===== config.mk =====
export PLATFORM = ihp-sg13g2
export DESIGN_NAME = mod_unit
export DESIGN_NICKNAME = d
export VERILOG_FILES = /design/src/rtl/prime_pkg.sv /design/src/rtl/mod_unit.sv
export SDC_FILE = /design/constraint.sdc
export NUM_CORES = 1
export LEC_CHECK = 0
export ABC_CLOCK_PERIOD_IN_PS = 4000
export BUFFER_PORTS_ARGS = -buffer_cell sg13g2_buf_2
export CAP_MARGIN = 10
export CORE_UTILIZATION = 40
export CTS_CLUSTER_SIZE = 8
export DETAILED_ROUTE_END_ITERATION = 7
export HOLD_SLACK_MARGIN = 0.1
export PLACE_DENSITY = 0.66
export SKIP_CTS_REPAIR_TIMING = 1
export SLEW_MARGIN = 20
export SYNTH_ARGS = -nofsm -noshare
export SYNTH_HDL_FRONTEND = slang
export SYNTH_SLANG_ARGS = --single-unit
export TNS_END_PERCENT = 1

===== constraint.sdc =====
create_clock -name clk -period 4 [get_ports clk]
set_clock_uncertainty 0.15 [all_clocks]
set_input_delay 0.8 -clock clk [delete_from_list [all_inputs] [get_ports clk]]
set_output_delay 0.8 -clock clk [all_outputs]
set_load 0.02 [all_outputs]

===== src/rtl/prime_pkg.sv =====
// Shared types for the sequential prime checker.
// Holds the controller state encoding and divider timing.
package prime_pkg;

    typedef enum logic [2:0] {
        IDLE,
        CHECK,
        DIV,
        EVAL,
        DONE
    } state_t;

    localparam int WIDTH_DEF = 8;

    // The restoring divider retires one quotient bit per clock.
    localparam int DIV_CYCLES_PER_BIT = 1;

    // Number of clocks the controller dwells in DIV for a given width.
    function automatic int div_cycles(input int width);
        return width * DIV_CYCLES_PER_BIT;
    endfunction

endpackage


===== src/rtl/mod_unit.sv =====
// Iterative restoring divider returning only the remainder.
// Fixed latency of div_cycles(WIDTH) clocks after load.
module mod_unit
    import prime_pkg::*;
#(
    parameter int WIDTH = WIDTH_DEF
) (
    input  logic             clk,
    input  logic             rst,
    input  logic             load,
    input  logic [WIDTH-1:0] dividend,
    input  logic [WIDTH-1:0] divisor,
    output logic [WIDTH-1:0] rem,
    output logic             rem_valid
);

    localparam int CYC = div_cycles(WIDTH);
    localparam int CW  = $clog2(CYC + 1);

    logic [WIDTH-1:0] acc;
    logic [WIDTH-1:0] quo;
    logic [CW-1:0]    cnt;
    logic [WIDTH:0]   shifted;
    logic [WIDTH-1:0] acc_nxt;

    // One restoring step: shift in the next dividend bit, subtract if it fits.
    always_comb begin
        shifted = {acc, quo[WIDTH-1]};
        acc_nxt = shifted[WIDTH-1:0];
        if (shifted >= {1'b0, divisor}) begin
            acc_nxt = WIDTH'(shifted - {1'b0, divisor});
        end
    end

    // The final step's result is presented combinationally on its own cycle.
    assign rem       = acc_nxt;
    assign rem_valid = (cnt == CW'(1));

    // Partial remainder, dividend shifter and step counter.
    always_ff @(posedge clk or negedge rst) begin
        if (!rst) begin
            acc <= '0;
            quo <= '0;
            cnt <= '0;
        end else if (load) begin
            acc <= '0;
            quo <= dividend;
            cnt <= CW'(CYC);
        end else if (cnt != '0) begin
            acc <= acc_nxt;
            quo <= {quo[WIDTH-2:0], 1'b0};
            cnt <= cnt - CW'(1);
        end
    end

endmodule


==> results of run 1 <==
report_power, final:
part	switching (mW)	internal, mW	total (mW)
registers	0.0329	0.330	0.363
logic	0.141	0.107	0.248
clock network	0.0413	0.0459	0.0874
final cells by class:
class / count / share of cell area, %
clock buffer: 5 / 2.47
sequential: 20 / 33.3
multi-input combinational: 151 / 50.5
inverter: 13 / 2.41
timing repair buffer: 39 / 11.3
state kept, by name, summed over array words and instances, names as in the netlist:
name and flops:
quo 8, cnt 4, acc 8
path summary, 6_finish.rpt:
path                                     from                  to  cells after the start
min in group asynchronous                 rst  acc[4]$_DFFE_PN0P_                      1
max in group asynchronous                 rst  quo[7]$_DFFE_PN0P_                      2
setup reg to reg           quo[7]$_DFFE_PN0P_  acc[0]$_DFFE_PN0P_                      8
hold / removal             quo[0]$_DFFE_PN0P_  quo[0]$_DFFE_PN0P_                      2
setup / recovery                   divisor[0]              rem[4]                     10
hold reg to reg            quo[0]$_DFFE_PN0P_  quo[0]$_DFFE_PN0P_                      2
cell families after synthesis:
logic type             count (synthesis)  synth area share (%)
buffers and inverters                 19                  4.43
AND/OR/NAND/NOR                       94                  33.1
flip-flops                            20                  38.0
multiplexers                           2                  1.41
AO/OA/AOI/OAI                         40                  14.6
XOR/XNOR                              15                  8.44
layout by cell type, fill, tap and decap left out, types with 9 or more instances in the layout:
| cell type | synthesis | final |
|---|---|---|
| buf_2 | 0 | 27 |
| nand2_1 | 21 | 21 |
| dfrbpq_1 | 20 | 20 |
| o21ai_1 | 19 | 19 |
| a21oi_1 | 18 | 18 |
| xnor2_1 | 13 | 13 |
| inv_1 | 13 | 13 |
| nor4_1 | 13 | 13 |
| buf_1 | 6 | 12 |
| nand2b_1 | 11 | 11 |
| nand3_1 | 10 | 10 |
| nor2b_1 | 9 | 9 |
critical path: cells and delay by family:
| family | cells | cell delay (ps) |
|---|---|---|
| compound gates | 1 | 250 |
| xor+xnor | 1 | 90 |
| buf+inv | 3 | 350 |
| simple gates | 5 | 800 |
stage by stage:
stage               total power, mW  worst slack (ps)  hold slack (ps)  cell area (um^2)
global route                  0.747               533              170              2940
floorplan                     0.538              1150              123              2580
finish                        0.698               766              147              2940
CTS                           0.704               794              152              2940
detailed placement            0.615               805              142              2870
global placement              0.612               849              139              2870
routing by layer:
layer,track usage [%],share of wire (%)
Metal4,0,1.1
Metal3,8.10,43
Metal5,0,0
Metal2,12.7,56
==> results.md, run 1 <==
* Status: finished clean
* Well Taps at 0
* WP data arrival at between 2000 and 2500 ps
* Element type at the critical path end: primary output
* Register area share after synthesis at 38.0%
* CTS H-tree depth at 2
* Unrepaired setup endpoints after global routing: no
* Area of the multi-input gates at 1480 um^2
* Post-synth top area share at 38.0%
* Core area at 6020 um^2
* Synthesis-to-layout area growth at 14.0%
* Vias at about 1300
* Post-synth cell types at 24
* Row cnt at 20
* Max_cap viols at 0
* Routed wl Metal3 at 1990 um
* Synth warnings at 1
* Yosys reg bits at 20
* IO Pins at 28
* Initial antenna violation count at 0
* WL per Instance at slightly above 20 um
* Metal4 wire len at 52 um
* Syn Area/Cell at between 10 and 15 um^2
* Antenna diodes at 0
* DR iter-0 viols at 86
* Die Y at 115 um
* Placed Cells at 223
* Most frequent cell after synthesis: nand2_1
* Final HPWL DP at approximately 3800 um
* Critical path peak fanout at 8
* Vias in the first global route at 1428
* FF/Latch Area at 980 um^2
* Largest net degree at the start of global routing at 9
* Clock Pin Slew Worst Setup and Hold Paths at 40 ps
* Post-route setup TNS at 0 ps
* Cell Area, Synth at 2580 um^2
* Utilization after layout at 48.8%
* Post-synth top cells: 21 x nand2_1, 20 x dfrbpq_1, 19 x o21ai_1
* Die area at 13300 um^2
* Clock buffer depth at 2
* Crit path cell chain: buf_2 > nand2b_1 > a221oi_1 > nor4_1 > nor4_1 > nor3_2 > buf_1 > nand2_1 > xnor2_1 > buf_2
* Fraction of layout cells with a size suffix above 1 at 14.9%
* Nets at 249
* Die X at 115 um
* TritonRoute pass-1 iters at 4
* Max IR drop VDD at approximately 2.4 mV
* Max_slew headroom at 84.8%
* Post-Route WL at 4610 um
* Critical path required time at 3050 ps
* Port buffer count at 27
* Fillers at 389
* Slew Limit Fails at 0
* Final Hold Vio Count at 0
* Slew @ Worst Pin at 382 ps
* Setup crit start kind: input port
* Primary FF master, synth: dfrbpq_1
* Remaining DRCs at 0
* Max-fanout violation count at 0
* Top cell type by total area after synthesis: dfrbpq_1
* Synth Net Count at around 210
* Vias per inst at around 5.7
* P_leak at approximately 200 nW
* Tcrit/Tclk final at 80.8%
* Starting Density at 42.8%
* Clock Latency Late Sink at about 180 ps
* Metal2 wire length at ~2600 um
* CTS tree: built
* Kind of critical path: input port to primary output
* CTS Sinks at 20
* CTS buffer count at 5
* Fin crit period at ~3200 ps
* Final ANT Viol Nets at 0
* First-pass GRT wire length at 7940 um
* Non-Filler Instances at 228
* Synth top area cells: dfrbpq_1 38%, xnor2_1 7.3%, o21ai_1 6.7%
* GRT Total Usage at 5.06%
* Final setup violation count at 0
* FMAX at 309 MHz
* Min-Delay Path Class: flop to flop
* GR Overflow Total at 0
* Clock Root Buffer: buf_4
* PwrDens at approximately 240 nW/um^2
* Crit-path max cell delay at 370 ps
* Reg2Reg Setup Slack at 2100 ps
* Crit-path slowest cell: nor4_1
* Synthesized instance count at 190
* GPL Wtd Cong at 0.475
No activity file was read; power rests on OpenSTA's default activity.
==> run 2, diff against run 1 <==
ABC_CLOCK_PERIOD_IN_PS = 2600   (was 4000)
PLACE_DENSITY = 0.69   (was 0.66)
clock period = 2.6 ns   (was 4 ns; I/O delays follow)
==> run 2 against run 1 <==
Wire length rose by 0.56%. Critical endpoint is now rem[7]. Sequential power is 54% higher. Sequential cell count did not move. Utilization grew 0.24 points. Count of clock-buffer cells in the layout did not move. Via count up 2.6%.
==> results.md, run 2 (synthesis results as in run 1) <==
* Clock power frac at 12.8% (was 12.5%)
* CTS Sinks at 20 (unchanged)
* Max-fanout violation count at 0 (unchanged)
* Vias at 1336 (was 1302)
* Max_cap viols at 0 (unchanged)
* Crit path launch: divisor[0] (unchanged)
* Final Hold Vio Count at 0 (unchanged)
* Die area at 13300 um^2 (unchanged)
* Critical path required time at 1930 ps (was 3050 ps)
* Crit-path max cell delay at 300 ps (was 370 ps)
* Crit path cell chain: buf_2 > nand2b_1 > nor3_1 > nor4_1 > nor4_1 > nor2_1 > xnor2_1 > mux2_1 > buf_2 (was buf_2 > nand2b_1 > a221oi_1 > nor4_1 > nor4_1 > nor3_2 > buf_1 > nand2_1 > xnor2_1 > buf_2)
* Remaining DRCs at 0 (unchanged)
* Core area at 6020 um^2 (unchanged)
* Clock buffer depth at 2 (unchanged)
* Sequential Power Share at 51.7% (was 52.0%)
* Fin crit period at 2540 ps
* Power Internal at 0.744 mW (was 0.483 mW)
* GPL Wtd Cong at 0.466 (was 0.475)
* Row cnt at 20 (unchanged)
* Vias in the first global route at 1282 (was 1428)
* Antenna diodes at 0 (unchanged)
* Largest net degree at the start of global routing at 9 (unchanged)
* Final HPWL DP at 3760 um (was 3790 um)
* Die X at 115 um (unchanged)
* CTS H-tree depth at 2 (unchanged)
* Critical R2R Launch: quo[7]$_DFFE_PN0P_ (unchanged)
* Kind of critical path: input port to primary output (unchanged)
* Sw Ratio at 31.0% (was 30.8%)
* TritonRoute pass-1 iters at 5 (was 4)
* P_leak at 203 nW (was 201 nW)
* IO Pins at 28 (unchanged)
* Vias per inst at 5.81 (was 5.71)
* Final setup violation count at 0 (unchanged)
* WL per Instance at 20.2 um (about the same)
* Tcrit/Tclk final at between 90% and 100%
* GR Overflow Total at 0 (unchanged)
* Placed cell areas at 2880 um^2 (was 2870 um^2)
* CTS tree: built (unchanged)
* PwrDens at 365 nW/um^2 (was 237 nW/um^2)
* Final ANT Viol Nets at 0 (unchanged)
* First-pass GRT wire length at 7620 um (was 7940 um)
* Min-Delay Path Class: flop to flop (unchanged)
* Combinational share of power at 35.5% (about the same)
* Most common cell after layout, fill and taps aside: buf_2 (unchanged)
* Port buffer count at 27 (unchanged)
* Initial antenna violation count at 0 (unchanged)
* Clock Pin Slew Worst Setup and Hold Paths at 40 ps (about the same)
* Clock Root Buffer: buf_4 (unchanged)
* Element type at the critical path end: primary output (unchanged)
* Sw power at 0.335 mW (was 0.215 mW)
* Status: finished clean (unchanged)
* Well Taps at 0 (unchanged)
* Slew Limit Fails at 0 (unchanged)
* Critical path peak fanout at 5 (was 8)
* Hold Crit Start: quo[0]$_DFFE_PN0P_ (unchanged)
* Post-route setup TNS at 0 ps (unchanged)
* Biggest regs: acc x8, quo x8, cnt x4 (unchanged)
* Clock Latency Late Sink at 190 ps (was 180 ps)
* Unrepaired setup endpoints after global routing: yes (was no)
* DR iter-0 viols at 69 (was 86)
* Commonest non-fill, non-tap cells in the layout: 27 x buf_2, 21 x nand2_1, 20 x dfrbpq_1 (unchanged)
* CP top delay family: simple AND/OR/NAND/NOR gates (unchanged)
* Max IR drop VDD at 3.43 mV (was 2.37 mV)
* Setup crit start kind: input port (unchanged)
* Max_slew headroom at 85.6% (was 84.8%)
* FMAX at 393 MHz
* CTS buffer count at 5 (unchanged)
* Fillers at 377 (was 389)
* WP data arrival at 1870 ps (was 2280 ps)
* Slew @ Worst Pin at 361 ps (was 382 ps)
* Nets at 251 (was 249)
* CP Buf/Inv Count at 2 (was 3)
* Crit-path slowest cell: nor4_1 (unchanged)
* Final instance area at 2950 um^2 (was 2940 um^2)
* Reg2Reg Setup Slack at 700 ps (was 2100 ps)
* Synthesis-to-layout area growth at 14.6% (was 14.0%)
* Post-Route WL at 4640 um (was 4610 um)
* Die Y at 115 um (unchanged)
* GRT Total Usage at 4.96% (was 5.06%)
* Starting Density at 42.8% (unchanged)
* Fraction of layout cells with a size suffix above 1 at 14.8% (was 14.9%)
run 2: cell types whose count changed in the layout (fill, tap and decap cells not counted):
cell   change
buf_1      +2
run 2: per-layer routing:
metal / vias up / track usage (%) / wire [um]
Metal4: 2 / 0 / 115
Metal2: 561 / 13.3 / 2560
Metal5: - / 0 / 5
Metal1: 755 / - / -
Metal3: 18 / 7.34 / 1960
run 2: power by group through the flow:
| stage | combinational, mW | clock, mW | sequential [mW] |
|---|---|---|---|
| 2_1_floorplan | 0.279 | 0 | 0.548 |
| 3_3_place_gp | 0.383 | 0 | 0.561 |
| 3_5_place_dp | 0.384 | 0 | 0.562 |
| 4_1_cts | 0.387 | 0.143 | 0.557 |
| 5_1_grt | 0.429 | 0.156 | 0.564 |
| 6_report | 0.383 | 0.138 | 0.558 |
run 2: worst register-to-register path, stage by stage, from the launching register on:
cell and delay, ps:
dfrbpq_1 220, nand2b_1 120, nor3_1 230, nor4_1 160, nor4_1 360, nor3_2 160
buf_1 150, or4_1 200, nand3_1 50
run 2: area by class of cell:
cell class	count	area [um^2]	area share, %
multi-input combinational	151	1480	50.2
sequential	20	980	33.2
clock buffer	5	72.6	2.46
timing repair buffer	41	347	11.7
inverter	13	70.8	2.40
run 2: through the flow:
stage	instances	worst slack, ps	total power [mW]	util (%)	hold slack [ps]
2_1_floorplan	190	313	0.827	-	123
3_3_place_gp	225	132	0.944	47.8	139
3_5_place_dp	225	87.8	0.946	47.8	144
4_1_cts	230	86.9	1.09	49.0	156
5_1_grt	230	-68.6	1.15	49.0	174
6_report	230	56.8	1.08	49.0	148
run 2: worst paths after layout:
check | endpoint | depth (start not counted)
max in group asynchronous | quo[6]$_DFFE_PN0P_ | 3
min | quo[0]$_DFFE_PN0P_ | 2
max reg2reg | acc[0]$_DFFE_PN0P_ | 8
min in group asynchronous | acc[7]$_DFFE_PN0P_ | 1
max | rem[7] | 9
min reg2reg | quo[0]$_DFFE_PN0P_ | 2
